<file path="src/rtl/sat_narrow.sv">
// Narrows signed IN_W-bit words to signed OUT_W-bit words (saturate or wrap) behind a
// valid/ready interface with a 2-entry skid buffer and range-violation statistics.
module sat_narrow #(
  parameter int unsigned IN_W  = 8,
  parameter int unsigned OUT_W = 2,
  parameter int unsigned CNT_W = 8
) (
  input  logic             clk,
  input  logic             rst,
  input  logic             in_valid,
  output logic             in_ready,
  input  logic [IN_W-1:0]  in_data,
  input  logic             sat_en,
  output logic             out_valid,
  input  logic             out_ready,
  output logic [OUT_W-1:0] out_data,
  output logic             out_sat,
  output logic [CNT_W-1:0] sat_cnt,
  output logic             sat_sticky,
  input  logic             clr_stat
);

  localparam logic [OUT_W-1:0] MaxPos = {1'b0, {(OUT_W-1){1'b1}}};
  localparam logic [OUT_W-1:0] MaxNeg = {1'b1, {(OUT_W-1){1'b0}}};
  localparam logic [CNT_W-1:0] CntMax = {CNT_W{1'b1}};

  logic             out_valid_q, out_valid_d;
  logic [OUT_W-1:0] out_data_q, out_data_d;
  logic             out_sat_q, out_sat_d;
  logic             skid_valid_q, skid_valid_d;
  logic [OUT_W-1:0] skid_data_q, skid_data_d;
  logic             skid_sat_q, skid_sat_d;
  logic             in_ready_q, in_ready_d;
  logic [CNT_W-1:0] sat_cnt_q, sat_cnt_d;
  logic             sat_sticky_q, sat_sticky_d;

  logic              accept, emit, in_range;
  logic [IN_W-OUT_W:0] upper;
  logic [OUT_W-1:0]  new_data;

  assign accept = in_valid && in_ready_q;
  assign emit   = out_valid_q && out_ready;

  // In range when every bit from the sign down to the new sign position agrees.
  always_comb begin
    upper    = in_data[IN_W-1:OUT_W-1];
    in_range = (&upper) || !(|upper);
    new_data = in_data[OUT_W-1:0];
    if (!in_range && sat_en) begin
      new_data = in_data[IN_W-1] ? MaxNeg : MaxPos;
    end
  end

  always_comb begin
    out_valid_d  = out_valid_q;
    out_data_d   = out_data_q;
    out_sat_d    = out_sat_q;
    skid_valid_d = skid_valid_q;
    skid_data_d  = skid_data_q;
    skid_sat_d   = skid_sat_q;
    if (skid_valid_q) begin
      // in_ready is low while skid is full, so only a drain can happen here.
      if (emit) begin
        out_data_d   = skid_data_q;
        out_sat_d    = skid_sat_q;
        skid_valid_d = 1'b0;
      end
    end else if (accept) begin
      if (!out_valid_q || emit) begin
        out_valid_d = 1'b1;
        out_data_d  = new_data;
        out_sat_d   = !in_range;
      end else begin
        skid_valid_d = 1'b1;
        skid_data_d  = new_data;
        skid_sat_d   = !in_range;
      end
    end else if (emit) begin
      out_valid_d = 1'b0;
    end
    in_ready_d = !skid_valid_d;
  end

  always_comb begin
    sat_cnt_d    = sat_cnt_q;
    sat_sticky_d = sat_sticky_q;
    if (clr_stat) begin
      sat_cnt_d    = (accept && !in_range) ? CNT_W'(1) : '0;
      sat_sticky_d = accept && !in_range;
    end else if (accept && !in_range) begin
      sat_sticky_d = 1'b1;
      if (sat_cnt_q != CntMax) begin
        sat_cnt_d = sat_cnt_q + CNT_W'(1);
      end
    end
  end

  always_ff @(posedge clk) begin
    if (rst) begin
      out_valid_q  <= 1'b0;
      out_data_q   <= '0;
      out_sat_q    <= 1'b0;
      skid_valid_q <= 1'b0;
      skid_data_q  <= '0;
      skid_sat_q   <= 1'b0;
      in_ready_q   <= 1'b1;
      sat_cnt_q    <= '0;
      sat_sticky_q <= 1'b0;
    end else begin
      out_valid_q  <= out_valid_d;
      out_data_q   <= out_data_d;
      out_sat_q    <= out_sat_d;
      skid_valid_q <= skid_valid_d;
      skid_data_q  <= skid_data_d;
      skid_sat_q   <= skid_sat_d;
      in_ready_q   <= in_ready_d;
      sat_cnt_q    <= sat_cnt_d;
      sat_sticky_q <= sat_sticky_d;
    end
  end

  assign in_ready   = in_ready_q;
  assign out_valid  = out_valid_q;
  assign out_data   = out_data_q;
  assign out_sat    = out_sat_q;
  assign sat_cnt    = sat_cnt_q;
  assign sat_sticky = sat_sticky_q;

endmodule

</file>
<file path="config.mk">
export PLATFORM = asap7
export DESIGN_NAME = sat_narrow
export DESIGN_NICKNAME = d
export VERILOG_FILES = /design/src/rtl/sat_narrow.sv
export SDC_FILE = /design/constraint.sdc
export NUM_CORES = 1
export LEC_CHECK = 0
export BUFFER_PORTS_ARGS = -buffer_cell BUFx2_ASAP7_75t_R
export CAP_MARGIN = 25
export CORE_MARGIN = 2
export CORE_UTILIZATION = 51
export CORNER = BC
export CTS_CLUSTER_DIAMETER = 8
export DETAILED_ROUTE_END_ITERATION = 8
export PLACE_DENSITY_LB_ADDON = 0.1
export SLEW_MARGIN = 10
export SYNTH_ARGS = -nofsm -noshare
export SYNTH_HDL_FRONTEND = slang
export SYNTH_SLANG_ARGS = --single-unit
</file>
<file path="constraint.sdc">
# times in ps, capacitances in fF
create_clock -name clk -period 440 [get_ports clk]
set_input_delay 22 -clock clk [delete_from_list [all_inputs] [get_ports clk]]
set_output_delay 22 -clock clk [all_outputs]
set_load 5 [all_outputs]
</file>
Word-level counts from Yosys, hierarchy flattened
Index checks and enable logic that the tools add are counted.
{ "classes": {"addsub": 1, "n_eq_ne": 3, "reduce_logical": 21, "mux": 23, "bitwise_logic": 2} }
{ "ops": {"columns": ["operator", "n"], "rows": [
  ["two-way mux 8 bit", 3],
  ["two-way mux 1 bit", 14],
  ["two-way mux 2 bit", 6],
  ["nonzero test 2 bit", 5],
  ["AND reduction 3 bit", 3],
  ["adder 8 x 1 -> 8 bit (second input constant)", 1],
  ["!= test 8 bit (second input constant)", 1],
  ["AND reduction 7 bit", 1],
  ["OR reduction 7 bit", 1],
  ["logical AND 1 bit", 4],
  ["zero test 1 bit", 4],
  ["!= test 2 x 1 -> 1 bit (second input constant)", 2],
  ["logical OR 1 bit", 2],
  ["inverter 1 bit", 2],
  ["AND reduction 2 bit", 1]
]} }
{ "totals": {"wordCells": 59, "inputBits": 14, "reg_bits": 18} }

Depth between registers and ports, before layout
Gate-level depths: netlist (run 1).
{ "logic_depth": {"word_depth": 9, "mapped_depth": 5, "mapped_depth_nobuf": 5} }

Worst setup path after synthesis (run 1)
Ideal clock, no wire load.
{ "synth_timing": {"path_kind": "register to register", "from": "reg sat_cnt_q[0], in the netlist sat_cnt[0]", "to": "reg sat_cnt_q[5], in the netlist sat_cnt[5]", "n_path_buf": 0, "stages_incl_launch_ff": 6, "slack_ps": 245.3, "arrival_time_ps": 179.5, "period_less_slack_ps": 194.7, "setup_time_ps": 15.2, "cell_sequence": "DFFHQNx1 > OR4x1 > OR5x1 > NAND3x1 > OR4x1 > AND3x2"} }
{ "synth_between": {"elab_chain_cells": 4} }
{ "synth_lines": {"columns": ["item", "line", "rtl"], "rows": [
  ["from (decl)", "34", "logic [CNT_W-1:0] sat_cnt_q, sat_cnt_d;"],
  ["from (signal assigned)", "117", "sat_cnt_q <= sat_cnt_d;"],
  ["adder 8 x 1 -> 8 bit", "93", "sat_cnt_d = sat_cnt_q + CNT_W'(1);"],
  ["two-way mux 8 bit", "92", "if (sat_cnt_q != CntMax) begin"],
  ["two-way mux 8 bit", "90", "end else if (accept && !in_range) begin"],
  ["two-way mux 8 bit", "87", "if (clr_stat) begin"]
]} }
Several ways; a longest one is shown, not always the timed one. The select of a mux whose other input is x is not followed.
A chain may end at the register's enable or synchronous reset.

Worst setup path after layout (run 1)
Same ends and word-level chain as after synthesis.

==> results.toml, run 1 <==
[sta]
drv_slew = 0
whs_ps = 3.40
worst_slew_pin_slew_ps = 43.9
max_slew_margin_pct = 86.3
period_share_pct = 45.3
fin_tns_setup_ps = 0
fmax_mhz = 5020
hold_viol_final = 0
fin_ws_ps = 241
min_period_ps = 199
skew_ps = 2.08
grt_setup_unrepaired = "false"
setup_viol = 0

[yosys]
ys_warn_count = 1
syn-num-nets = 129
ys_ff_latch = 18
synth_adder_area_share_pct = 0
netlist_area_um2 = 13.8
synth_compound_area_share_pct = 25.3
syn_avg_cell_area_um2 = 0.120
yosys.area_share.xor_xnor_pct = 0
seq_area_frac_synth_pct = 37.9
syn-instance-count = 115
synth_simple_gate_area_share_pct = 28.7
synth_comb_area_leader = "simple AND/OR/NAND/NOR gates"
synth_cell_type_count = 26

[power]
switching_power_uw = 38.3
p_int_uw = 91.6
combPwrFrac_pct = 21.3
ir_worst_vdd_mv = 3.48
power_density_nw_per_um2 = 7560
pwr-share-clk_pct = 26.6
leakagePower_nw = 10.2
netSwitchingFraction_pct = 29.5
seq_power_share_pct = 52.1
total_power_uw = 130

[global_route]
grt_overflow_total = 0
grt_max_degree = 11
grt_pass1_wl_um = 466
grt_pass1_vias = 1006
grt.total_usage_pct = 4.13

[floorplanning]
core_um2 = 24.9
die_area_um2 = 84.8
row_count = 18
start_util_pct = 55.5
fp.dieH_um = 9.21
die_x_um = 9.21
pin_count = 28

[cells_and_area]
n_fill_cell = 144
layout-drive-gt1-share_pct = 36.3
nNetsFinal = 161
syn2layout_area_growth_pct = 24.2
final_cells = 182
layout_common_cells = "BUFx2 (31), INVx1 (24), DFFHQNx1 (18)"
diodes = 0
final_common_cell = "BUFx2"

[placement]
dpl.cell_count = 177
place_congestion = 0.501
portBuffers = 27
dpl_worst_slack_ps = 237
dp_hpwl_um = 233

[clock_tree]
clkTransAtPathRegs_ps = 23
cts.htree.levels = 1
post_cts_resized = 0
numCtsBuffers = 3
cts.sinks = 18
postCtsHoldBufs = 1
cts-root-buf = "BUFx2"
cts_max_path_buffers = 2
cts_tree = "built"
cts_setup_buffers = 0
clk_latency_ps = 33

[worst_setup_path]
slowest_stage = "DFFHQNx1"
required_ps = 468
crit_chain = "OR4x1 > OR5x1 > NAND3x1 > OR4x1 > AND3x2"
start_kind = "flip-flop"
path_class = "reg -> reg"
worst_path_most_repeated_cell = "OR4x1"
arrival_ps = 227
cp_max_fo = 6
max_stage_delay_ps = 49
end_kind = "flip-flop"

[route]
finalWirelength_um = 280
wire_per_inst_um = 1.54
first_iter_violations = 51
antenna_violating_nets_post_route = 0
dr.pass1.iters = 3
viasPerCell = 5.93
vias = 1079
drc = 0

[run]
drv_cap = 0

[hold_path]
worstHoldPathType = "in -> reg"

[status]
status = "finished, final reports clean"
-- layout make-up --
type	count	area, µm²	share of cell area [%]
clock buffers	4	0.335	1.95
flip-flops and latches	18	5.25	30.5
repair buffers	28	2.04	11.9
multi-input cells	72	7.46	43.4
inverters	24	1.05	6.11
well taps	36	1.05	6.11
-- cells in the mapped netlist --
cell type | count | area, µm²
OAI21x1 | 5 | 0.583
NAND2x1 | 8 | 0.700
BUFx2 | 1 | 0.0729
AO21x1 | 6 | 0.525
OR4x1 | 4 | 0.408
AND3x2 | 3 | 0.306
OA21x2 | 4 | 0.408
AO31x2 | 1 | 0.233
NAND3x1 | 1 | 0.160
AOI211x1 | 1 | 0.175
AND4x1 | 1 | 0.102
AO221x1 | 1 | 0.146
OR3x4 | 1 | 0.131
OAI22x1 | 1 | 0.146
DFFHQNx1 | 18 | 5.25
NOR2x1 | 7 | 0.612
OR3x1 | 8 | 0.700
OA211x2 | 8 | 0.933
AND3x1 | 4 | 0.350
OR2x4 | 1 | 0.117
OR2x2 | 2 | 0.175
AOI21x1 | 2 | 0.233
OR5x1 | 1 | 0.117
INVx1 | 24 | 1.05
AND2x2 | 1 | 0.0875
AO32x1 | 1 | 0.117
-- critical path: cells and delay by family, from the launching register on --
kind / cells / cell delay (ps)
flip-flops: 1 / 49
AND/OR/NAND/NOR: 5 / 144
-- metal layers --
layer | part of all wire [%] | wire length [µm] | GRT usage (%) | up-vias
M7 | 0 | 0 | 0 | -
M6 | 0 | 0 | 0 | 0
M5 | 3.6 | 10 | 1.61 | 0
M4 | 14 | 39 | 3.14 | 14
M3 | 41 | 116 | 6.61 | 62
M2 | 40 | 113 | 9.12 | 547
M1 | - | - | - | 456
-- power groups by stage --
| stage | logic, mW | registers [mW] | clock network (mW) |
|---|---|---|---|
| after floorplan | 0.0201 | 0.0699 | 0 |
| after global placement | 0.0274 | 0.0702 | 0 |
| after detailed placement | 0.0276 | 0.0702 | 0 |
| after CTS | 0.0279 | 0.0677 | 0.0350 |
| after global routing | 0.0290 | 0.0680 | 0.0370 |
| final | 0.0277 | 0.0677 | 0.0345 |
-- final timing paths --
check                          startpoint                       to  slack [ps]  cells past startpoint
setup reg to reg  sat_cnt[0]$_SDFFE_PP0P_  sat_cnt[5]$_SDFFE_PP0P_         241                      5
setup / recovery  sat_cnt[0]$_SDFFE_PP0P_  sat_cnt[5]$_SDFFE_PP0P_         241                      5
hold reg to reg   sat_cnt[7]$_SDFFE_PP0P_  sat_cnt[7]$_SDFFE_PP0P_          44                      1
hold / removal                        rst  sat_cnt[0]$_SDFFE_PP0P_           3                      2
-- kinds of logic after synthesis --
logic type,after synthesis
and+or+nand+nor,42
DFF,18
buffers and inverters,25
AOI/OAI and AO/OA,30
-- per-stage QoR --
stage / cell area, µm² / utilization, %
2_1_floorplan: 13.8 / -
3_3_place_gp: 16.8 / 67.3
3_5_place_dp: 16.8 / 67.3
4_1_cts: 17.2 / 68.9
5_1_grt: 17.2 / 68.9
6_report: 17.2 / 68.9
-- registers in the layout, summed over array words and instances, names as in the netlist --
register	flops
out_valid	1
out_data	2
in_ready	1
out_sat	1
skid_sat_q	1
skid_valid_q	1
sat_sticky	1
sat_cnt	8
skid_data_q	2
No activity file was read; power rests on OpenSTA's default activity.
==> run 2, diff against run 1 <==
--- a/config.mk
+++ b/config.mk
@@ -8,7 +8,7 @@
 export BUFFER_PORTS_ARGS = -buffer_cell BUFx2_ASAP7_75t_R
 export CAP_MARGIN = 25
 export CORE_MARGIN = 2
-export CORE_UTILIZATION = 51
+export CORE_UTILIZATION = 47
 export CORNER = BC
 export CTS_CLUSTER_DIAMETER = 8
 export DETAILED_ROUTE_END_ITERATION = 8
==> constraint.sdc (replaced) <==
# times in ps, capacitances in fF
create_clock -name clk -period 180 [get_ports clk]
set_input_delay 9 -clock clk [delete_from_list [all_inputs] [get_ports clk]]
set_output_delay 9 -clock clk [all_outputs]
set_load 5 [all_outputs]
==> results.toml, run 2 (synthesis results as in run 1) <==
[placement]
dpl_worst_slack_ps = -2.13
place_congestion = 0.518
portBuffers = 27
place_area_um2 = 17.4
dp_hpwl_um = 237

[sta]
grt_setup_unrepaired = "true"
fmax_mhz = 5610
max_slew_margin_pct = 85.6
fin_tns_setup_ps = 0
worst_slew_pin_slew_ps = 46.1
min_period_ps = 178
drv_slew = 0
hold_viol_final = 0
fin_ws_ps = 1.89
period_share_pct = 99.0
skew_ps = 1.26
setup_viol = 0

[route]
vias = 1147
antenna_violating_nets_post_route = 0
first_iter_violations = 16
dr.pass1.iters = 2
dr_wl_m4_um = 46
wirelength_m2_um = 112
routed-wl-m3_um = 114
wire_per_inst_um = 1.46
viasPerCell = 5.97
finalWirelength_um = 281
drc = 0

[hold_path]
hp-start = "rst"
worstHoldPathType = "in -> reg"
min_to = "sat_cnt[0]$_SDFFE_PP0P_"
min_path_cells = 3

[clock_tree]
cts.sinks = 18
cts.htree.levels = 1
numCtsBuffers = 3
cts_tree = "built"
cts-root-buf = "BUFx2"
clkTransAtPathRegs_ps = 23
cts_max_path_buffers = 2
clk_latency_ps = 32
post_cts_resized = 0

[cells_and_area]
diodes = 0
fin_area_um2 = 17.9
fin_util_pct = 65.2
layout_common_cells = "BUFx2 (34), INVx1 (24), DFFHQNx1 (18)"
layout-drive-gt1-share_pct = 39.6
syn2layout_area_growth_pct = 29.2
final_common_cell = "BUFx2"
nNetsFinal = 170
largest_register_ff_count = 8

[power]
ir_worst_vdd_mv = 7.23
power_density_nw_per_um2 = 17000
total_power_uw = 305
leakagePower_nw = 11.1

[worst_setup_path]
start_kind = "flip-flop"
slowest_stage = "DFFHQNx1"
required_ps = 208
crit_chain = "OR4x1 > OR5x1 > NAND3x1 > OR4x1 > AND3x2"
reg2reg_setup_slack_ps = 2
path_class = "reg -> reg"
r2r-end = "sat_cnt[5]$_SDFFE_PP0P_"
worst_path_most_repeated_cell = "OR4x1"
max_stage_delay_ps = 49
cp_max_fo = 6
end_kind = "flip-flop"
reg2reg_from = "sat_cnt[0]$_SDFFE_PP0P_"
arrival_ps = 206
rr_worst_depth = 5

[floorplanning]
die_area_um2 = 88.8
fp.dieH_um = 9.43
core_um2 = 27.4
start_util_pct = 50.5
die_x_um = 9.43
pin_count = 28
row_count = 19

[global_route]
grt_overflow_total = 0
grt.total_usage_pct = 3.96
grt_pass1_vias = 1075
grt_max_degree = 10
grt_pass1_wl_um = 469

[status]
status = "finished, final reports clean"

[run]
drv_cap = 0
run 2: cell types whose count changed in the layout (fill, tap and decap cells not counted):
| cell | change |
|---|---|
| BUFx4f | -1 |
| BUFx3 | +6 |
| BUFx2 | +3 |
run 2: per-layer routing:
layer | part of all wire [%] | track usage (%) | up-vias
M7 | 0 | 0 | -
M6 | 0 | 0 | 0
M5 | 2.5 | 1.21 | 0
M4 | 16 | 3.31 | 13
M3 | 41 | 6.55 | 69
M2 | 40 | 8.50 | 592
M1 | - | - | 473
run 2: power breakdown:
group | switching, mW | internal, mW
logic | 0.0405 | 0.0307
clock network | 0.0458 | 0.0228
registers | 0.00535 | 0.159
run 2: worst max-delay path by stage:
stage | from | to | slack (ps) | depth (start not counted)
after floorplan | sat_cnt[2]$_SDFFE_PP0P_ | sat_cnt[5]$_SDFFE_PP0P_ | -6 | 5
after global placement | sat_cnt[0]$_SDFFE_PP0P_ | sat_cnt[5]$_SDFFE_PP0P_ | 1 | 5
after detailed placement | sat_cnt[0]$_SDFFE_PP0P_ | sat_cnt[5]$_SDFFE_PP0P_ | -2 | 5
after CTS | sat_cnt[0]$_SDFFE_PP0P_ | sat_cnt[5]$_SDFFE_PP0P_ | 2 | 5
after global routing | sat_cnt[0]$_SDFFE_PP0P_ | sat_cnt[5]$_SDFFE_PP0P_ | -3 | 5
final | sat_cnt[0]$_SDFFE_PP0P_ | sat_cnt[5]$_SDFFE_PP0P_ | 2 | 5
run 2: worst max-delay path: cells and delay by family, from the launching register on:
| kind | cells | cell delay [ps] |
|---|---|---|
| flip-flops | 1 | 49 |
| AND/OR/NAND/NOR | 5 | 124 |
run 2: layout make-up:
cell class                 count  area [µm²]
clock buffer                   3       0.219
tap                           38        1.11
inverter                      24        1.05
fill                         168        9.55
timing repair buffer          37        2.78
sequential                    18        5.25
multi-input combinational     72        7.46
run 2: through the flow:
step | hold slack, ps | instances
final | 0.818 | 192
after global routing | 1.49 | 192
after CTS | 1.15 | 192
after detailed placement | 23.4 | 185
after global placement | 23.3 | 185
after floorplan | 4.26 | 115
run 2: timing repair:
item	CTS	global route
hold endpoints to repair	5	0
hold buffers	4	0
setup buffers	0	0
endpoints found under the setup margin	0	2
==> run 3, diff against run 2 <==
--- a/config.mk
+++ b/config.mk
@@ -5,14 +5,15 @@
 export SDC_FILE = /design/constraint.sdc
 export NUM_CORES = 1
 export LEC_CHECK = 0
-export BUFFER_PORTS_ARGS = -buffer_cell BUFx2_ASAP7_75t_R
+export BUFFER_PORTS_ARGS = -buffer_cell BUFx4_ASAP7_75t_R
 export CAP_MARGIN = 25
 export CORE_MARGIN = 2
 export CORE_UTILIZATION = 47
 export CORNER = BC
-export CTS_CLUSTER_DIAMETER = 8
+export CTS_CLUSTER_DIAMETER = 20
 export DETAILED_ROUTE_END_ITERATION = 8
 export PLACE_DENSITY_LB_ADDON = 0.1
+export SKIP_CTS_REPAIR_TIMING = 1
 export SLEW_MARGIN = 10
 export SYNTH_ARGS = -nofsm -noshare
 export SYNTH_HDL_FRONTEND = slang
==> results.toml, run 3 (synthesis results as in run 1) <==
[route]
routed-wl-m3_um = 125
drc = 0
first_iter_violations = 30
viasPerCell = 5.87
dr_wl_m4_um = 41
antenna_violating_nets_post_route = 0
finalWirelength_um = 296
dr.pass1.iters = 4
vias = 1139
wirelength_m2_um = 117
wire_per_inst_um = 1.53

[sta]
hold_viol_final = 0
grt_setup_unrepaired = "false"
fmax_mhz = 5750
drv_slew = 0
setup_viol = 0
skew_ps = 2.21
period_share_pct = 96.7
min_period_ps = 174
worst_slew_pin_slew_ps = 44.1
max_slew_margin_pct = 86.2

[floorplanning]
row_count = 19
fp.dieH_um = 9.43
pin_count = 28
core_um2 = 27.4
die_x_um = 9.43
die_area_um2 = 88.8
start_util_pct = 50.5

[hold_path]
hp-start = "rst"
worstHoldPathType = "in -> reg"

[power]
netSwitchingFraction_pct = 28.8
p_int_uw = 234
ir_worst_vdd_mv = 7.74
pwr-share-clk_pct = 25.7
power_density_nw_per_um2 = 17400
seq_power_share_pct = 50.1
switching_power_uw = 94.4
combPwrFrac_pct = 24.2
leakagePower_nw = 12.3

[worst_setup_path]
arrival_ps = 201
cp_max_fo = 5
end_kind = "flip-flop"
path_class = "reg -> reg"
start_kind = "flip-flop"
reg2reg_from = "sat_cnt[1]$_SDFFE_PP0P_"
required_ps = 207
crit_start = "sat_cnt[1]$_SDFFE_PP0P_"

[global_route]
grt_pass1_vias = 1019
grt_max_degree = 11
grt_overflow_total = 0
grt.total_usage_pct = 4.04
grt_pass1_wl_um = 465

[cells_and_area]
fin_util_pct = 68.8
diodes = 0
syn2layout_area_growth_pct = 36.4
fin_area_um2 = 18.9
layout-drive-gt1-share_pct = 40.4
largest_register_ff_count = 8
layout_common_cells = "BUFx4 (27), INVx1 (24), DFFHQNx1 (18)"
nNetsFinal = 171
final_common_cell = "BUFx4"

[clock_tree]
cts_tree = "built"
numCtsBuffers = 3
cts_max_path_buffers = 2
cts.htree.levels = 1
clkTransAtPathRegs_ps = 24
cts-root-buf = "BUFx2"
clk_latency_ps = 33
cts.sinks = 18

[placement]
place_congestion = 0.517
portBuffers = 27
place_area_um2 = 18.2
dp_hpwl_um = 243

[run]
drv_cap = 0

[status]
status = "finished, final reports clean"
## run 3: cell count changes in the layout (fill, tap and decap cells not counted), sizes merged
cell	before	now
BUF	40	42
## run 3: final timing paths
| path | cells past startpoint | slack [ps] | to |
|---|---|---|---|
| max | 6 | 6 | sat_cnt[7]$_SDFFE_PP0P_ |
| min | 3 | 1 | sat_cnt[0]$_SDFFE_PP0P_ |
| max reg2reg | 6 | 6 | sat_cnt[7]$_SDFFE_PP0P_ |
| min reg2reg | 2 | 47 | out_data[0]$_SDFFE_PP0P_ |
## run 3: cell type report
| cell class | count | area, µm² |
|---|---|---|
| Timing Repair Buffer | 38 | 3.66 |
| Inverter | 24 | 1.05 |
| Sequential cell | 18 | 5.25 |
| Clock buffer | 4 | 0.335 |
| Fill cell | 150 | 8.56 |
| Tap cell | 38 | 1.11 |
| Multi-Input combinational cell | 72 | 7.46 |
## run 3: worst max-delay path: stages (launching register included)
cell and delay (ps):
DFFHQNx1 42, OR4x1 31, BUFx3 17, OR3x1 27, OR3x1 23, AOI211x1 11, BUFx2 15
## run 3: layer usage
layer / vias up / share of wire [%] / GRT usage, %
M1: 476 / - / -
M2: 586 / 40 / 8.23
M3: 62 / 42 / 6.93
M4: 15 / 14 / 3.35
M5: 0 / 4.1 / 1.44
M6: 0 / 0 / 0
M7: - / 0 / 0
## run 3: power groups by stage
stage          Combinational, mW  Sequential, mW  Clock (mW)
2_1_floorplan             0.0492           0.171           0
3_3_place_gp              0.0764           0.171           0
3_5_place_dp              0.0769           0.171           0
4_1_cts                   0.0771           0.165      0.0863
5_1_grt                   0.0827           0.165      0.0917
6_report                  0.0795           0.164      0.0845
## run 3: through the flow
stage	setup WS, ps	power (mW)	hold slack [ps]	setup TNS [ps]	std cells
after CTS	2.61	0.328	-13.3	0	189
after detailed placement	-1.32	0.248	25.3	-2.28	185
after floorplan	-6.09	0.220	4.26	-17.3	115
after global routing	2.44	0.339	-0.00303	0	194
final	5.99	0.328	0.999	0	194
after global placement	1.12	0.247	25.1	0	185
